**src/rtl/mem_stage_pipeline.sv**
```systemverilog
// MEM stage of the 5-stage RISC-V core.
// Holds the EX/MEM and MEM/WB pipeline registers and runs the data-memory
// request/ready handshake. Loads are byte/half selected and extended, stores
// are lane-steered, and misaligned accesses are dropped with a fault pulse.
// An access that waits too long for ready is abandoned without write-back.
module mem_stage_pipeline #(
    parameter int unsigned TIMEOUT_CYCLES = 255
) (
    input  logic        clk,
    input  logic        rst_n,
    input  logic        EX_valid,
    input  logic [4:0]  EX_rd,
    input  logic        EX_regwrite,
    input  logic        EX_memread,
    input  logic        EX_memwrite,
    input  logic        EX_memtoreg,
    input  logic [2:0]  EX_funct3,
    input  logic [31:0] EX_ALU_result,
    input  logic [31:0] EX_store_data,
    output logic [4:0]  EX_MEM_rd,
    output logic        EX_MEM_regwrite,
    output logic        EX_MEM_memread,
    output logic        EX_MEM_memtoreg,
    output logic [31:0] EX_MEM_ALU_result,
    output logic [4:0]  MEM_WB_rd,
    output logic        MEM_WB_regwrite,
    output logic [31:0] MEM_WB_result,
    output logic        MEM_busy,
    output logic        MEM_fault,
    output logic        dmem_req,
    output logic        dmem_we,
    output logic [31:0] dmem_addr,
    output logic [31:0] dmem_wdata,
    output logic [3:0]  dmem_wstrb,
    input  logic        dmem_ready,
    input  logic [31:0] dmem_rdata
);

    typedef enum logic [0:0] {ST_IDLE = 1'b0, ST_ACCESS = 1'b1} state_e;

    localparam logic [7:0] TIMEOUT_LIM = 8'(TIMEOUT_CYCLES);

    // Store lane steering: returns {wstrb, wdata}.
    function automatic logic [35:0] store_lanes(input logic [2:0] f3,
                                                input logic [1:0] a,
                                                input logic [31:0] d);
        logic [35:0] r;
        case (f3[1:0])
            2'b00:   r = {4'b0001 << a, {4{d[7:0]}}};
            2'b01:   r = {4'b0011 << {a[1], 1'b0}, {2{d[15:0]}}};
            default: r = {4'b1111, d};
        endcase
        return r;
    endfunction

    // Load byte/half selection with sign or zero extension.
    function automatic logic [31:0] load_extend(input logic [2:0] f3,
                                                input logic [1:0] a,
                                                input logic [31:0] w);
        logic [7:0]  b;
        logic [15:0] h;
        logic [31:0] r;
        case (a)
            2'b00:   b = w[7:0];
            2'b01:   b = w[15:8];
            2'b10:   b = w[23:16];
            default: b = w[31:24];
        endcase
        h = a[1] ? w[31:16] : w[15:0];
        case (f3)
            3'b000:  r = {{24{b[7]}}, b};
            3'b001:  r = {{16{h[15]}}, h};
            3'b100:  r = {24'd0, b};
            3'b101:  r = {16'd0, h};
            default: r = w;
        endcase
        return r;
    endfunction

    state_e      state_q, state_d;
    logic [7:0]  cnt_q, cnt_d;
    logic        req_q, fault_q;
    logic [4:0]  ex_mem_rd_q;
    logic        ex_mem_regwrite_q, ex_mem_memread_q, ex_mem_memwrite_q, ex_mem_memtoreg_q;
    logic [2:0]  ex_mem_funct3_q;
    logic [31:0] ex_mem_alu_q;
    logic        dmem_we_q;
    logic [31:0] dmem_addr_q, dmem_wdata_q;
    logic [3:0]  dmem_wstrb_q;
    logic [4:0]  mem_wb_rd_q;
    logic        mem_wb_regwrite_q;
    logic [31:0] mem_wb_result_q;

    logic        misalign_s, rd_nz_s, ok_s;
    logic        cap_regwrite_s, cap_memread_s, cap_memwrite_s, cap_memtoreg_s;
    logic        start_s, in_access_s, timeout_s, busy_s, advance_s;
    logic [35:0] lanes_s;

    // Capture qualification: alignment, x0 suppression, access start.
    always_comb begin
        misalign_s = 1'b0;
        if (EX_valid && (EX_memread || EX_memwrite)) begin
            case (EX_funct3)
                3'b001, 3'b101: misalign_s = EX_ALU_result[0];
                3'b010:         misalign_s = (EX_ALU_result[1:0] != 2'b00);
                default:        misalign_s = 1'b0;
            endcase
        end else begin
            misalign_s = 1'b0;
        end
        rd_nz_s        = (EX_rd != 5'd0);
        ok_s           = EX_valid && !misalign_s;
        cap_regwrite_s = ok_s && EX_regwrite && rd_nz_s;
        cap_memread_s  = ok_s && EX_memread && rd_nz_s;
        cap_memtoreg_s = ok_s && EX_memtoreg && rd_nz_s;
        cap_memwrite_s = ok_s && EX_memwrite;
        start_s        = cap_memread_s || cap_memwrite_s;
        lanes_s        = store_lanes(EX_funct3, EX_ALU_result[1:0], EX_store_data);
    end

    // Handshake status: an access is abandoned once the wait counter hits the limit.
    always_comb begin
        in_access_s = (state_q == ST_ACCESS);
        timeout_s   = in_access_s && !dmem_ready && (cnt_q >= TIMEOUT_LIM);
        busy_s      = in_access_s && !dmem_ready && !timeout_s;
        advance_s   = !busy_s;
    end

    // Next state and wait counter for the memory handshake.
    always_comb begin
        state_d = state_q;
        cnt_d   = cnt_q;
        case (state_q)
            ST_IDLE: begin
                if (start_s) begin
                    state_d = ST_ACCESS;
                    cnt_d   = 8'd0;
                end else begin
                    state_d = ST_IDLE;
                    cnt_d   = cnt_q;
                end
            end
            ST_ACCESS: begin
                if (dmem_ready || timeout_s) begin
                    state_d = start_s ? ST_ACCESS : ST_IDLE;
                    cnt_d   = 8'd0;
                end else begin
                    state_d = ST_ACCESS;
                    cnt_d   = (cnt_q == 8'hFF) ? cnt_q : cnt_q + 8'd1;
                end
            end
            default: begin
                state_d = ST_IDLE;
                cnt_d   = 8'd0;
            end
        endcase
    end

    // FSM state, counter, registered request and fault pulse.
    always_ff @(posedge clk or negedge rst_n) begin
        if (!rst_n) begin
            state_q <= ST_IDLE;
            cnt_q   <= 8'd0;
            req_q   <= 1'b0;
            fault_q <= 1'b0;
        end else begin
            state_q <= state_d;
            cnt_q   <= cnt_d;
            req_q   <= (state_d == ST_ACCESS);
            fault_q <= (advance_s && misalign_s) || timeout_s;
        end
    end

    // EX/MEM register and memory request fields; a bubble clears control only.
    always_ff @(posedge clk or negedge rst_n) begin
        if (!rst_n) begin
            ex_mem_rd_q       <= 5'd0;
            ex_mem_regwrite_q <= 1'b0;
            ex_mem_memread_q  <= 1'b0;
            ex_mem_memwrite_q <= 1'b0;
            ex_mem_memtoreg_q <= 1'b0;
            ex_mem_funct3_q   <= 3'd0;
            ex_mem_alu_q      <= 32'd0;
            dmem_we_q         <= 1'b0;
            dmem_addr_q       <= 32'd0;
            dmem_wdata_q      <= 32'd0;
            dmem_wstrb_q      <= 4'd0;
        end else if (advance_s) begin
            ex_mem_regwrite_q <= cap_regwrite_s;
            ex_mem_memread_q  <= cap_memread_s;
            ex_mem_memwrite_q <= cap_memwrite_s;
            ex_mem_memtoreg_q <= cap_memtoreg_s;
            dmem_we_q         <= cap_memwrite_s;
            dmem_wstrb_q      <= cap_memwrite_s ? lanes_s[35:32] : 4'd0;
            if (EX_valid) begin
                ex_mem_rd_q     <= EX_rd;
                ex_mem_funct3_q <= EX_funct3;
                ex_mem_alu_q    <= EX_ALU_result;
                dmem_addr_q     <= {EX_ALU_result[31:2], 2'b00};
                dmem_wdata_q    <= lanes_s[31:0];
            end
        end
    end

    // MEM/WB register: write back when the MEM instruction leaves, bubble while stalled.
    always_ff @(posedge clk or negedge rst_n) begin
        if (!rst_n) begin
            mem_wb_rd_q       <= 5'd0;
            mem_wb_regwrite_q <= 1'b0;
            mem_wb_result_q   <= 32'd0;
        end else if (advance_s) begin
            mem_wb_rd_q       <= ex_mem_rd_q;
            mem_wb_regwrite_q <= ex_mem_regwrite_q && !timeout_s;
            mem_wb_result_q   <= ex_mem_memtoreg_q
                                 ? load_extend(ex_mem_funct3_q, ex_mem_alu_q[1:0], dmem_rdata)
                                 : ex_mem_alu_q;
        end else begin
            mem_wb_regwrite_q <= 1'b0;
        end
    end

    assign EX_MEM_rd         = ex_mem_rd_q;
    assign EX_MEM_regwrite   = ex_mem_regwrite_q;
    assign EX_MEM_memread    = ex_mem_memread_q;
    assign EX_MEM_memtoreg   = ex_mem_memtoreg_q;
    assign EX_MEM_ALU_result = ex_mem_alu_q;
    assign MEM_WB_rd         = mem_wb_rd_q;
    assign MEM_WB_regwrite   = mem_wb_regwrite_q;
    assign MEM_WB_result     = mem_wb_result_q;
    assign MEM_busy          = busy_s;
    assign MEM_fault         = fault_q;
    assign dmem_req          = req_q;
    assign dmem_we           = dmem_we_q;
    assign dmem_addr         = dmem_addr_q;
    assign dmem_wdata        = dmem_wdata_q;
    assign dmem_wstrb        = dmem_wstrb_q;

endmodule

```
**config.mk**
```make
export PLATFORM = asap7
export DESIGN_NAME = mem_stage_pipeline
export DESIGN_NICKNAME = d
export VERILOG_FILES = /design/src/rtl/mem_stage_pipeline.sv
export SDC_FILE = /design/constraint.sdc
export NUM_CORES = 1
export LEC_CHECK = 0
export BUFFER_PORTS_ARGS = -buffer_cell BUFx2_ASAP7_75t_R
export CORE_ASPECT_RATIO = 1.4
export CORE_MARGIN = 1
export CORE_UTILIZATION = 57
export CORNER = TC
export CTS_CLUSTER_DIAMETER = 8
export DETAILED_ROUTE_END_ITERATION = 8
export GPL_TIMING_DRIVEN = 0
export PLACE_DENSITY_LB_ADDON = 0.1
export SYNTH_ARGS = -nofsm -noshare
export SYNTH_HDL_FRONTEND = slang
export SYNTH_SLANG_ARGS = --single-unit
```
**constraint.sdc**
```tcl
# times in ps, capacitances in fF
create_clock -name clk -period 930 [get_ports clk]
set_clock_uncertainty 5 [all_clocks]
set_input_delay 93 -clock clk [delete_from_list [all_inputs] [get_ports clk]]
set_output_delay 93 -clock clk [all_outputs]
set_load 1 [all_outputs]
```
Word level (Yosys, flattened, before mapping)
Cells that the tools add are included.
{"block": "classes", "order_cmp": 1, "n_eq_ne": 12, "n_shift": 2, "reduce_logical": 30, "n_addsub": 1, "muxes": 16, "bitwise_logic": 2}
{"cell": "case mux 32 bit (4 select lines)", "count": 1}
{"cell": "case mux 36 bit (2 select lines)", "count": 1}
{"cell": "2-to-1 mux 32 bit", "count": 1}
{"cell": "2-to-1 mux 8 bit", "count": 3}
{"cell": "case mux 8 bit (3 select lines)", "count": 1}
{"cell": "2-to-1 mux 16 bit", "count": 1}
{"cell": "case mux 8 bit (2 select lines)", "count": 1}
{"cell": "logical AND 1 bit", "count": 14}
{"cell": "== test 3 bit, second input constant", "count": 3}
{"cell": "adder 8 x 1 -> 8 bit, second input constant", "count": 1}
{"cell": "== test 8 bit, second input constant", "count": 1}
{"cell": "greater-or-equal comparator 8 bit, second input constant", "count": 1}
{"cell": "== test 3 x 1 -> 1 bit, second input constant", "count": 2}
{"cell": "nonzero test 5 bit", "count": 1}
{"cell": "== test 2 x 1 -> 1 bit, second input constant", "count": 2}
{"cell": "zero test 1 bit", "count": 4}
{"cell": "zero test 2 bit", "count": 2}
{"cell": "logical OR 1 bit", "count": 4}
{"cell": "2-to-1 mux 1 bit", "count": 4}
{"cell": "2-to-1 mux 4 bit", "count": 1}
{"cell": "case mux 1 bit (2 select lines)", "count": 2}
{"cell": "AND reduction 2 bit", "count": 2}
{"cell": "left shift 1 x 2 -> 4 bit, first input constant", "count": 1}
{"cell": "left shift 2 x 2 -> 4 bit, first input constant", "count": 1}
{"cell": "8 further kinds", "count": 9}
{"block": "totals", "register_bits": 158}

Longest topological paths before layout
Gate-level depths: netlist of the first run.
{"block": "logic_depth", "ltp_word": 12, "depth_mapped": 8, "depth_no_buf": 5}

Least setup slack after synthesis of the first run
OpenSTA, ideal clock, no wires.
{"block": "synth_timing", "kind": "reg2out", "from": "reg cnt_q[0]", "to": "out MEM_busy", "arrival_ps": 240.4, "slack_ps": 591.6, "path_stages_with_launch": 7, "n_path_buf": 3, "cell_sequence": "DFFASRHQNx1 -> BUFx2 -> OR4x1 -> OAI21x1 -> INVx2 -> BUFx3 -> BUFx3"}
{"block": "synth_via", "elab_chain_cells": 4}
{"element": "from (decl)", "line_no": "81", "text": "logic [7:0] cnt_q, cnt_d;"}
{"element": "from (signal assigned)", "line_no": "168", "text": "cnt_q <= cnt_d;"}
{"element": "greater-or-equal comparator 8 bit", "line_no": "124", "text": "timeout_s = in_access_s && !dmem_ready && (cnt_q >= TIMEOUT_LIM);"}
{"element": "logical AND 1 bit", "line_no": "124"}
{"element": "zero test 1 bit", "line_no": "125", "text": "busy_s = in_access_s && !dmem_ready && !timeout_s;"}
{"element": "logical AND 1 bit", "line_no": "125"}
{"element": "to (decl)", "line_no": "28", "text": "output logic MEM_busy,"}
Every way passes these cells.

Worst setup path in the final report of the first run
Same ends and word-level chain as after synthesis.

==> flow_metrics.env, run 1 <==
export IMPL_clk_path_buf_depth=2
export IMPL_setup_viol=0
export IMPL_cts_root_buf="BUFx4"
export IMPL_wl_um=2807
export IMPL_layout_nets=1331
export IMPL_cts_hold_buf=0
export IMPL_final_util_pct=76.65
export IMPL_rsz0062_at_grt="no"
export IMPL_worstMarginPinSlew_ps=91.03
export IMPL_hold_violations=0
export IMPL_rr_endpoint="MEM_WB_result[30]$_DFFE_PN0N_"
export IMPL_drtIter0Drc=213
export IMPL_criticalPathCategory="flip-flop to output port"
export IMPL_track_usage_pct=13.82
export IMPL_ctsResizeCount=0
export IMPL_endpoint="MEM_busy"
export IMPL_fmaxAchievable_mhz=2071
export IMPL_mostFrequentLayoutCells="BUFx2, INVx1, DFFASRHQNx1, TIEHIx1, AO21x1"
export IMPL_cpLargestDelayFamily="buffers and inverters"
export IMPL_drc=0
export IMPL_fp_dieH_um=18.16
export IMPL_cts_setup_buffers=0
export IMPL_drv_slew=0
export IMPL_initial_utilization_pct=58.06
export IMPL_slew_limit_headroom_pct=71.55
export IMPL_min_path_type="primary input to async pin"
export IMPL_synth_seq_cells=128
export IMPL_dieArea_sq_um=246.0
export IMPL_yosysSeqAreaShare_pct=45.61
export IMPL_cts_buffers=17
export IMPL_syn_area_per_cell_sq_um=0.1312
export IMPL_cp_slowest_cell="DFFASRHQNx1"
export IMPL_grt_pass1_wl_um=4234
export IMPL_grt_max_degree=59
export IMPL_grt_pass1_vias=8477
export IMPL_place_congestion=0.5712
export IMPL_period_share_pct=51.92
export IMPL_dr_total_vias=9075
export IMPL_syn2layout_area_growth_pct=32.02
export IMPL_r2r_slack_ps=586
export IMPL_power_density_nw_per_um2=3680
export IMPL_via_per_inst=6.722
export IMPL_cts_tree="built"
export IMPL_path_cells="BUFx2 -> OR4x1 -> OAI21x1 -> INVx2 -> BUFx3 -> BUFx3 -> BUFx2"
export IMPL_clock_latency_ps=85
export IMPL_clock_sinks=128
export IMPL_cp_startpoint="cnt_q[0]$_DFFE_PN0P_"
export IMPL_htreeDepth=4
export IMPL_cp_max_fo=10
export IMPL_core_rowCount=59
export IMPL_worst_path_stages=7
export IMPL_min_period_ps=482.9
export IMPL_yosysWarnings=1
export IMPL_r2r_cells=7
export IMPL_leakage_nw=95.78
export IMPL_final_common_cell="BUFx2"
export IMPL_place_hpwl_um=2261
export IMPL_status="finished, final reports clean"
export IMPL_critPathRequiredTime_ps=832
export IMPL_die_w_um=13.55
export IMPL_drv_cap=0
export IMPL_syn_area_sq_um=106.4
export IMPL_ir_worst_vdd_v=0.001375
export IMPL_r2r_start="ex_mem_funct3_q[0]$_DFFE_PN0P_"
export IMPL_grt_overflow_total=0
export IMPL_ios=262
export IMPL_ant_nets=0
export IMPL_io_buffer_count=259
export IMPL_ys_types=31
export IMPL_n_antenna_cell=0
export IMPL_cp_end_kind="output port"
export IMPL_dr_pass1_iters=4
export IMPL_core_sq_um=183.2
export IMPL_wl_per_cell_um=2.079
export IMPL_slowest_delay_ps=54
export IMPL_drive_above_1_share_pct=38.64
export IMPL_syn_inst=811
export IMPL_clk_pin_slew_ps=16
export IMPL_arrival_ps=385
export IMPL_cp_num_buf_inv=5
export IMPL_finalSetupTns_ps=0
export IMPL_cp_start_kind="flip-flop"
[worst min path at each step]
| stage | from | to | cells past startpoint |
|---|---|---|---|
| finish | rst_n | MEM_WB_result[10]$_DFFE_PN0N_ | 1 |
| global route | rst_n | MEM_WB_result[9]$_DFFE_PN0N_ | 1 |
| CTS | rst_n | MEM_WB_result[10]$_DFFE_PN0N_ | 1 |
| detailed placement | MEM_WB_result[0]$_DFFE_PN0N_ | MEM_WB_result[0]$_DFFE_PN0N_ | 1 |
| global placement | MEM_WB_result[29]$_DFFE_PN0N_ | MEM_WB_result[29]$_DFFE_PN0N_ | 1 |
| floorplan | MEM_WB_result[7]$_DFFE_PN0N_ | MEM_WB_result[7]$_DFFE_PN0N_ | 1 |
[flip-flops by register name, indices dropped and copies added, names as in the netlist]
signal,flops
cnt_q,8
EX_MEM_rd,5
MEM_WB_result,32
dmem_wdata,32
dmem_req,1
ex_mem_funct3_q,3
EX_MEM_regwrite,1
MEM_fault,1
dmem_we,1
EX_MEM_memtoreg,1
MEM_WB_regwrite,1
dmem_wstrb,4
EX_MEM_memread,1
MEM_WB_rd,5
EX_MEM_ALU_result,32
[layout make-up]
class,instances,area [sq um]
Buffer,87,6.444
Clock buffer,19,3.776
Clock inverter,13,1.458
Fill cell,1018,42.79
Inverter,148,6.488
Multi-Input combinational cell,446,44.83
Sequential cell,128,48.52
Tap cell,118,3.441
Tie cell,130,5.686
Timing Repair Buffer,261,19.79
[metal layers]
layer  track usage (%)  routed length [um]  part of all wire [%]
M2               26.49                 787                    28
M3               30.09                1454                    52
M4               6.056                 402                    14
M5               5.085                 163                   5.8
M6                   0                   0                     0
M7                   0                   0                     0
[cell families (layout without fill, tap and decap cells)]
family / Yosys count / in the layout / share of synthesized area [%]
compound gates: 261 / 261 / 26.32
buf+inv: 235 / 528 / 12.16
simple gates: 185 / 185 / 15.83
flops: 128 / 128 / 45.61
other cells: 2 / 130 / 0.08224
[report_power, final]
group | switching, W | internal (W)
registers | 0.0000162 | 0.000163
clock network | 0.0000747 | 0.0000917
logic | 0.0000878 | 0.0000831
[synthesized netlist by cell type]
master,n,area (sq um)
AOI21x1,17,1.983
AO32x1,6,0.6998
NAND2x1,48,4.199
DFFASRHQNx1,128,48.52
AOI221x1,1,0.2041
OA21x2,31,3.164
TIEHIx1,1,0.04374
NOR2x1,4,0.3499
INVx1,147,6.430
AND5x1,4,0.4666
OR2x2,12,1.050
AOI211x1,6,1.050
OR3x1,9,0.7873
OR5x1,3,0.3499
OR4x1,5,0.5103
AND2x2,22,1.925
OA211x2,28,3.266
OAI21x1,7,0.8165
AO221x1,2,0.2916
AO31x2,1,0.2333
INVx2,1,0.05832
NOR3x1,2,0.3208
OAI22x1,28,4.082
BUFx2,80,5.832
AO21x1,127,11.11
AOI22x1,6,0.8748
TIELOx1,1,0.04374
AND4x1,16,1.633
AND3x1,60,5.249
BUFx3,7,0.6124
OA31x2,1,0.2187
[metrics by stage]
| step | cell area [sq um] | std cells | hold slack [ps] | setup WS, ps | power (W) |
|---|---|---|---|---|---|
| after detailed placement | 135.2 | 1318 | 52.10 | 538.2 | 0.0003525 |
| after global placement | 134.3 | 1316 | 51.47 | 538.6 | 0.0003497 |
| after floorplan | 112.0 | 939 | 49.78 | 591.6 | 0.0002893 |
| after global routing | 140.4 | 1350 | 10.03 | 434.6 | 0.0005315 |
| after CTS | 140.4 | 1350 | 14.40 | 448.1 | 0.0005173 |
| final | 140.4 | 1350 | 11.40 | 447.1 | 0.0005168 |
No activity file was read; power rests on OpenSTA's default activity.
==> run 2, diff against run 1 <==
--- a/config.mk
+++ b/config.mk
@@ -8,7 +8,7 @@
 export BUFFER_PORTS_ARGS = -buffer_cell BUFx2_ASAP7_75t_R
 export CORE_ASPECT_RATIO = 1.4
 export CORE_MARGIN = 1
-export CORE_UTILIZATION = 57
+export CORE_UTILIZATION = 48
 export CORNER = TC
 export CTS_CLUSTER_DIAMETER = 8
 export DETAILED_ROUTE_END_ITERATION = 8
==> constraint.sdc (replaced) <==
# times in ps, capacitances in fF
create_clock -name clk -period 410 [get_ports clk]
set_clock_uncertainty 5 [all_clocks]
set_input_delay 41 -clock clk [delete_from_list [all_inputs] [get_ports clk]]
set_output_delay 41 -clock clk [all_outputs]
set_load 1 [all_outputs]
==> run 2 against run 1 <==
Against the previous run: die area up 16%; worst setup slack worse by 420 ps; register-to-register slack worse by 520 ps; first-iteration DRC count down 31%; flip-flop and latch count unchanged; critical endpoint unchanged; largest cell class unchanged; highest routed layer unchanged.
==> flow_metrics.env, run 2 (synthesis results as in run 1) <==
export IMPL_syn2layout_area_growth_pct=40.89
export IMPL_io_buffer_count=259
export IMPL_fmaxAchievable_mhz=2620
export IMPL_cp_startpoint="cnt_q[0]$_DFFE_PN0P_"
export IMPL_arrival_ps=336
export IMPL_path_cells="BUFx2 -> OR4x1 -> OAI21x1 -> INVx2 -> BUFx3 -> BUFx2"
export IMPL_core_sq_um=216.5
export IMPL_min_path_type="primary input to flip-flop"
export IMPL_initial_utilization_pct=49.14
export IMPL_cp_max_fo=19
export IMPL_m4WireLength_um=387
export IMPL_seq_area_sq_um=48.52
export IMPL_grt_pass1_vias=9092
export IMPL_grt_max_degree=54
export IMPL_critPathRequiredTime_ps=364
export IMPL_dr_pass1_iters=4
export IMPL_hold_violations=0
export IMPL_period_share_pct=93.08
export IMPL_wl_um=3004
export IMPL_drv_slew=0
export IMPL_finalSetupTns_ps=0
export IMPL_status="finished, final reports clean"
export IMPL_cts_tree="built"
export IMPL_fin_cells=1486
export IMPL_fp_dieH_um=19.61
export IMPL_wl_m2_um=909
export IMPL_die_w_um=14.58
export IMPL_mostFrequentLayoutCells="BUFx2, INVx1, DFFASRHQNx1, TIEHIx1, AO21x1"
export IMPL_clk_path_buf_depth=2
export IMPL_ir_worst_vdd_v=0.002975
export IMPL_wl_m3_um=1548
export IMPL_rsz0062_at_grt="no"
export IMPL_dieArea_sq_um=286.0
export IMPL_power_density_nw_per_um2=8032
export IMPL_r2r_start="ex_mem_funct3_q[0]$_DFFE_PN0P_"
export IMPL_dr_total_vias=9703
export IMPL_r2r_cells=7
export IMPL_slowest_delay_ps=55
export IMPL_multi_input_area_sq_um=44.83
export IMPL_setup_viol=0
export IMPL_endpoint="MEM_busy"
export IMPL_drv_cap=0
export IMPL_clk_pin_slew_ps=15
export IMPL_min_period_ps=381.6
export IMPL_r2r_slack_ps=71
export IMPL_grt_pass1_wl_um=4640
export IMPL_htreeDepth=4
export IMPL_dp_cells=1328
export IMPL_via_per_inst=6.530
export IMPL_drtIter0Drc=147
export IMPL_track_usage_pct=12.83
export IMPL_grt_overflow_total=0
export IMPL_place_congestion=0.5835
export IMPL_drc=0
export IMPL_core_rowCount=64
export IMPL_clock_sinks=128
export IMPL_leakage_nw=104.6
export IMPL_cts_buffers=17
export IMPL_clock_latency_ps=85
export IMPL_worstMarginPinSlew_ps=140.4
export IMPL_fillers=1238
export IMPL_n_antenna_cell=0
export IMPL_wl_per_cell_um=2.022
export IMPL_slew_limit_headroom_pct=56.12
export IMPL_criticalPathCategory="flip-flop to output port"
export IMPL_cp_end_kind="output port"
export IMPL_ant_nets=0
export IMPL_rr_endpoint="MEM_WB_result[30]$_DFFE_PN0N_"
export IMPL_final_common_cell="BUFx2"
export IMPL_place_hpwl_um=2313
export IMPL_cts_root_buf="BUFx4"
export IMPL_cp_slowest_cell="DFFASRHQNx1"
export IMPL_cp_start_kind="flip-flop"
export IMPL_hold_path_depth=4
export IMPL_ios=262
export IMPL_ctsResizeCount=0
export IMPL_drive_above_1_share_pct=44.33
export IMPL_layout_nets=1457
export IMPL_crit_top_cell="BUFx2"
run 2: metrics by stage:
step                      hold WS [ps]   power, W  instance area [sq um]  utilization [%]  setup WS (ps)
after CTS                      0.02250   0.001203                  149.1            68.86          8.368
after detailed placement         51.79  0.0008006                  135.5            62.59          59.29
final                            3.783   0.001204                  149.9            69.23          28.39
after floorplan                  14.84  0.0006560                  112.0                -          99.69
after global routing           0.04245   0.001241                  149.9            69.23          10.85
after global placement           51.60  0.0007961                  134.6            62.17          58.04
run 2: power breakdown:
part	internal [W]	switching [W]	total, W	leakage (nW)
sequential	0.000370	0.0000362	0.000407	21.9
clock	0.000235	0.000153	0.000388	7.38
combinational	0.000204	0.000205	0.000409	75.3
total	0.000809	0.000395	0.00120	105
run 2: critical path: cells and delay by family (launching register included):
family | cells | cell delay, ps
AOI/OAI and AO/OA | 1 | 25
buffers and inverters | 4 | 115
DFF | 1 | 55
and+or+nand+nor | 1 | 52
run 2: worst min-delay path by stage:
| stage | start | end | slack [ps] |
|---|---|---|---|
| floorplan | rst_n | EX_MEM_ALU_result[0]$_DFFE_PN0P_ | 15 |
| global placement | MEM_WB_result[10]$_DFFE_PN0N_ | MEM_WB_result[10]$_DFFE_PN0N_ | 52 |
| detailed placement | MEM_WB_result[21]$_DFFE_PN0N_ | MEM_WB_result[21]$_DFFE_PN0N_ | 52 |
| CTS | EX_ALU_result[18] | EX_MEM_ALU_result[18]$_DFFE_PN0P_ | 0.02 |
| global route | EX_ALU_result[5] | EX_MEM_ALU_result[5]$_DFFE_PN0P_ | 0.04 |
| finish | EX_store_data[5] | dmem_wdata[5]$_DFFE_PN0P_ | 4 |
run 2: what timing repair did:
action	CTS	global route
setup buffers	1	0
endpoints found under the hold margin	119	12
setup endpoints to repair	1	1
hold buffers	114	12
pin swaps	1	0
run 2: final cells by class:
class | instances | share of cell area (%)
flip-flops and latches | 128 | 32.38
multi-input cells | 446 | 29.92
repair buffers | 388 | 19.39
inverters | 148 | 4.329
plain buffers | 86 | 4.242
tie cells | 130 | 3.794
clock buffers | 25 | 3.084
well taps | 128 | 2.491
clock inverters | 7 | 0.3794
run 2: per-layer routing:
layer  GRT usage [%]  part of all wire, %  up-vias
M2             26.30                   30     5152
M5             4.507                  5.3        0
M6                 0                    0        0
M4             4.302                   13      166
M7                 0                    0        -
M3             27.46                   52      757
M1                 -                    -     3628
==> run 3, diff against run 2 <==
--- a/config.mk
+++ b/config.mk
@@ -5,6 +5,7 @@
 export SDC_FILE = /design/constraint.sdc
 export NUM_CORES = 1
 export LEC_CHECK = 0
+export ABC_AREA = 1
 export BUFFER_PORTS_ARGS = -buffer_cell BUFx2_ASAP7_75t_R
 export CORE_ASPECT_RATIO = 1.4
 export CORE_MARGIN = 1
==> run 3 against run 2 <==
Against the previous run: register-to-register slack better by 24 ps; sequential share of layout area decreased by 1.1 points; maximum frequency is 3.6% lower; clock power fell by 1%; critical endpoint unchanged; power is 3.2% higher.
==> flow_metrics.env, run 3 <==
export IMPL_die_w_um=14.76
export IMPL_hold_violations=0
export IMPL_initial_utilization_pct=49.15
export IMPL_cp_start_kind="flip-flop"
export IMPL_cts_buffers=17
export IMPL_core_rowCount=65
export IMPL_fin_cells=1546
export IMPL_ys_flop_type="DFFASRHQNx1"
export IMPL_power_density_nw_per_um2=8018
export IMPL_cts_root_buf="BUFx4"
export IMPL_ant_nets=0
export IMPL_finalSetupTns_ps=0
export IMPL_criticalPathCategory="flip-flop to output port"
export IMPL_dr_pass1_iters=4
export IMPL_htreeDepth=4
export IMPL_synth_comb_area_leader="compound AO/OA/AOI/OAI gates"
export IMPL_min_path_type="primary input to flip-flop"
export IMPL_clock_latency_ps=85
export IMPL_arrival_ps=350
export IMPL_yosysSeqAreaShare_pct=44.33
export IMPL_grt_pass1_wl_um=4488
export IMPL_syn_inst=841
export IMPL_place_congestion=0.5634
export IMPL_track_usage_pct=12.29
export IMPL_r2r_cells=7
export IMPL_worstMarginPinSlew_ps=114.2
export IMPL_critPathRequiredTime_ps=364
export IMPL_ctsResizeCount=0
export IMPL_drtIter0Drc=162
export IMPL_place_hpwl_um=2246
export IMPL_drive_above_1_share_pct=45.06
export IMPL_n_antenna_cell=0
export IMPL_grt_max_degree=57
export IMPL_clk_path_buf_depth=2
export IMPL_cp_end_kind="output port"
export IMPL_final_common_cell="BUFx2"
export IMPL_synth_top_area_cell="DFFASRHQNx1"
export IMPL_yosysTopAreaCellShare_pct=44.33
export IMPL_ios=262
export IMPL_synth_compound_area_share_pct=25.35
export IMPL_yosysWarnings=1
export IMPL_drv_slew=0
export IMPL_mostFrequentLayoutCells="BUFx2, INVx1, DFFASRHQNx1, TIEHIx1, AO21x1"
export IMPL_clock_sinks=128
export IMPL_syn2layout_area_growth_pct=41.59
export IMPL_fmaxAchievable_mhz=2527
export IMPL_period_share_pct=96.50
export IMPL_syn_area_per_cell_sq_um=0.1301
export IMPL_dp_cells=1359
export IMPL_layout_nets=1515
export IMPL_core_sq_um=222.7
export IMPL_synth_async_reset_ratio_pct=100.0
export IMPL_yosysMostFrequentCell="INVx1"
export IMPL_hold_path_depth=4
export IMPL_yosys_top_cells_count="INVx1, DFFASRHQNx1, AO21x1, NOR2x1, AND2x2"
export IMPL_io_buffer_count=258
export IMPL_min_period_ps=395.7
export IMPL_grt_overflow_total=0
export IMPL_ys_types=32
export IMPL_synth_xor_area_share_pct=0.7460
export IMPL_rsz0062_at_grt="no"
export IMPL_dr_total_vias=9375
export IMPL_wl_um=2911
export IMPL_status="finished, final reports clean"
export IMPL_grt_pass1_vias=9045
export IMPL_dieArea_sq_um=293.3
export IMPL_synth_fa_ha_area_share_pct=0
export IMPL_cp_max_fo=10
export IMPL_setup_viol=0
export IMPL_drc=0
export IMPL_cts_tree="built"
export IMPL_holdWs_ps=5.666
export IMPL_syn_area_sq_um=109.5
export IMPL_synth_seq_cells=128
export IMPL_fp_dieH_um=19.87
export IMPL_slew_limit_headroom_pct=64.31
export IMPL_clk_pin_slew_ps=15
export IMPL_leakage_nw=110.5
export IMPL_synthSimpleGateAreaFrac_pct=17.68
export IMPL_power_w=0.001243
export IMPL_drv_cap=0
export IMPL_wl_per_cell_um=1.883
export IMPL_synthTopCellsByArea="DFFASRHQNx1, AO21x1, NOR2x1"
export IMPL_via_per_inst=6.064
export IMPL_ir_worst_vdd_v=0.002675
==> run 3: cell count changes after synthesis, moves of 14 or more <==
| cell | previous run | this run |
|---|---|---|
| BUFx2 | 80 | 52 |
| AND4x1 | 16 | 0 |
| OAI22x1 | 28 | 11 |
| NAND2x1 | 48 | 34 |
| OAI21x1 | 7 | 48 |
| AND2x2 | 22 | 60 |
| AND3x1 | 60 | 4 |
| NOR2x1 | 4 | 110 |
| OA211x2 | 28 | 0 |
==> run 3: kinds of logic (layout without fill, tap and decap cells) <==
family          after synthesis  count (layout)
other cells                   2             130
flops                       128             128
compound gates              269             269
buf+inv                     221             668
simple gates                216             216
xor+xnor                      5               5
==> run 3: repair_timing <==
action | CTS | global route
endpoints found under the setup margin | 0 | 1
hold buffers | 149 | 3
endpoints found under the hold margin | 125 | 5
setup buffers | 0 | 3
==> run 3: stage by stage <==
stage,worst slack (ps),cell area [sq um],util [%]
final,14.34,155.0,69.58
after global routing,0.1580,155.0,69.58
after CTS,2.618,154.5,69.37
after detailed placement,90.78,138.6,62.21
after global placement,92.92,137.7,61.81
after floorplan,123.3,115.1,-
==> run 3: worst paths after layout <==
path	from	end	slack, ps
max	cnt_q[0]$_DFFE_PN0P_	MEM_busy	14
min	EX_store_data[18]	dmem_wdata[18]$_DFFE_PN0P_	6
max reg2reg	cnt_q[0]$_DFFE_PN0P_	EX_MEM_ALU_result[14]$_DFFE_PN0P_	95
min reg2reg	cnt_q[2]$_DFFE_PN0P_	cnt_q[2]$_DFFE_PN0P_	51
max in group asynchronous	rst_n	MEM_WB_result[14]$_DFFE_PN0N_	292
min in group asynchronous	rst_n	MEM_WB_rd[2]$_DFFE_PN0N_	17
==> run 3: final cells by class <==
class                      count  area (sq um)
tap                          130         3.791
inverter                     145         6.415
clock buffer                  21         4.126
multi-input combinational    490         47.91
buffer                        76         6.517
sequential                   128         48.52
clock inverter                11        0.9477
timing repair buffer         415         31.06
fill                        1271         67.74
tie                          130         5.686
==> run 3: report_power, final <==
group / internal, W / switching (W) / total, W
Sequential: 0.000371 / 0.0000447 / 0.000416
Clock: 0.000219 / 0.000163 / 0.000383
Combinational: 0.000224 / 0.000220 / 0.000444
Total: 0.000815 / 0.000428 / 0.00124
==> run 3: critical path, cell delays in order, from the launching register on <==
cell         delay (ps)
DFFASRHQNx1          73
NOR2x1               27
AND3x1               39
AOI21x1              23
BUFx3                35
BUFx3                35
BUFx2                28
==> run 3: routing by layer <==
layer,GRT usage [%],vias up,routed length [um]
M6,0,0,0
M4,4.136,162,300
M1,-,3614,-
M2,24.38,4995,919
M7,0,-,0
M5,4.337,0,166
M3,26.96,604,1524
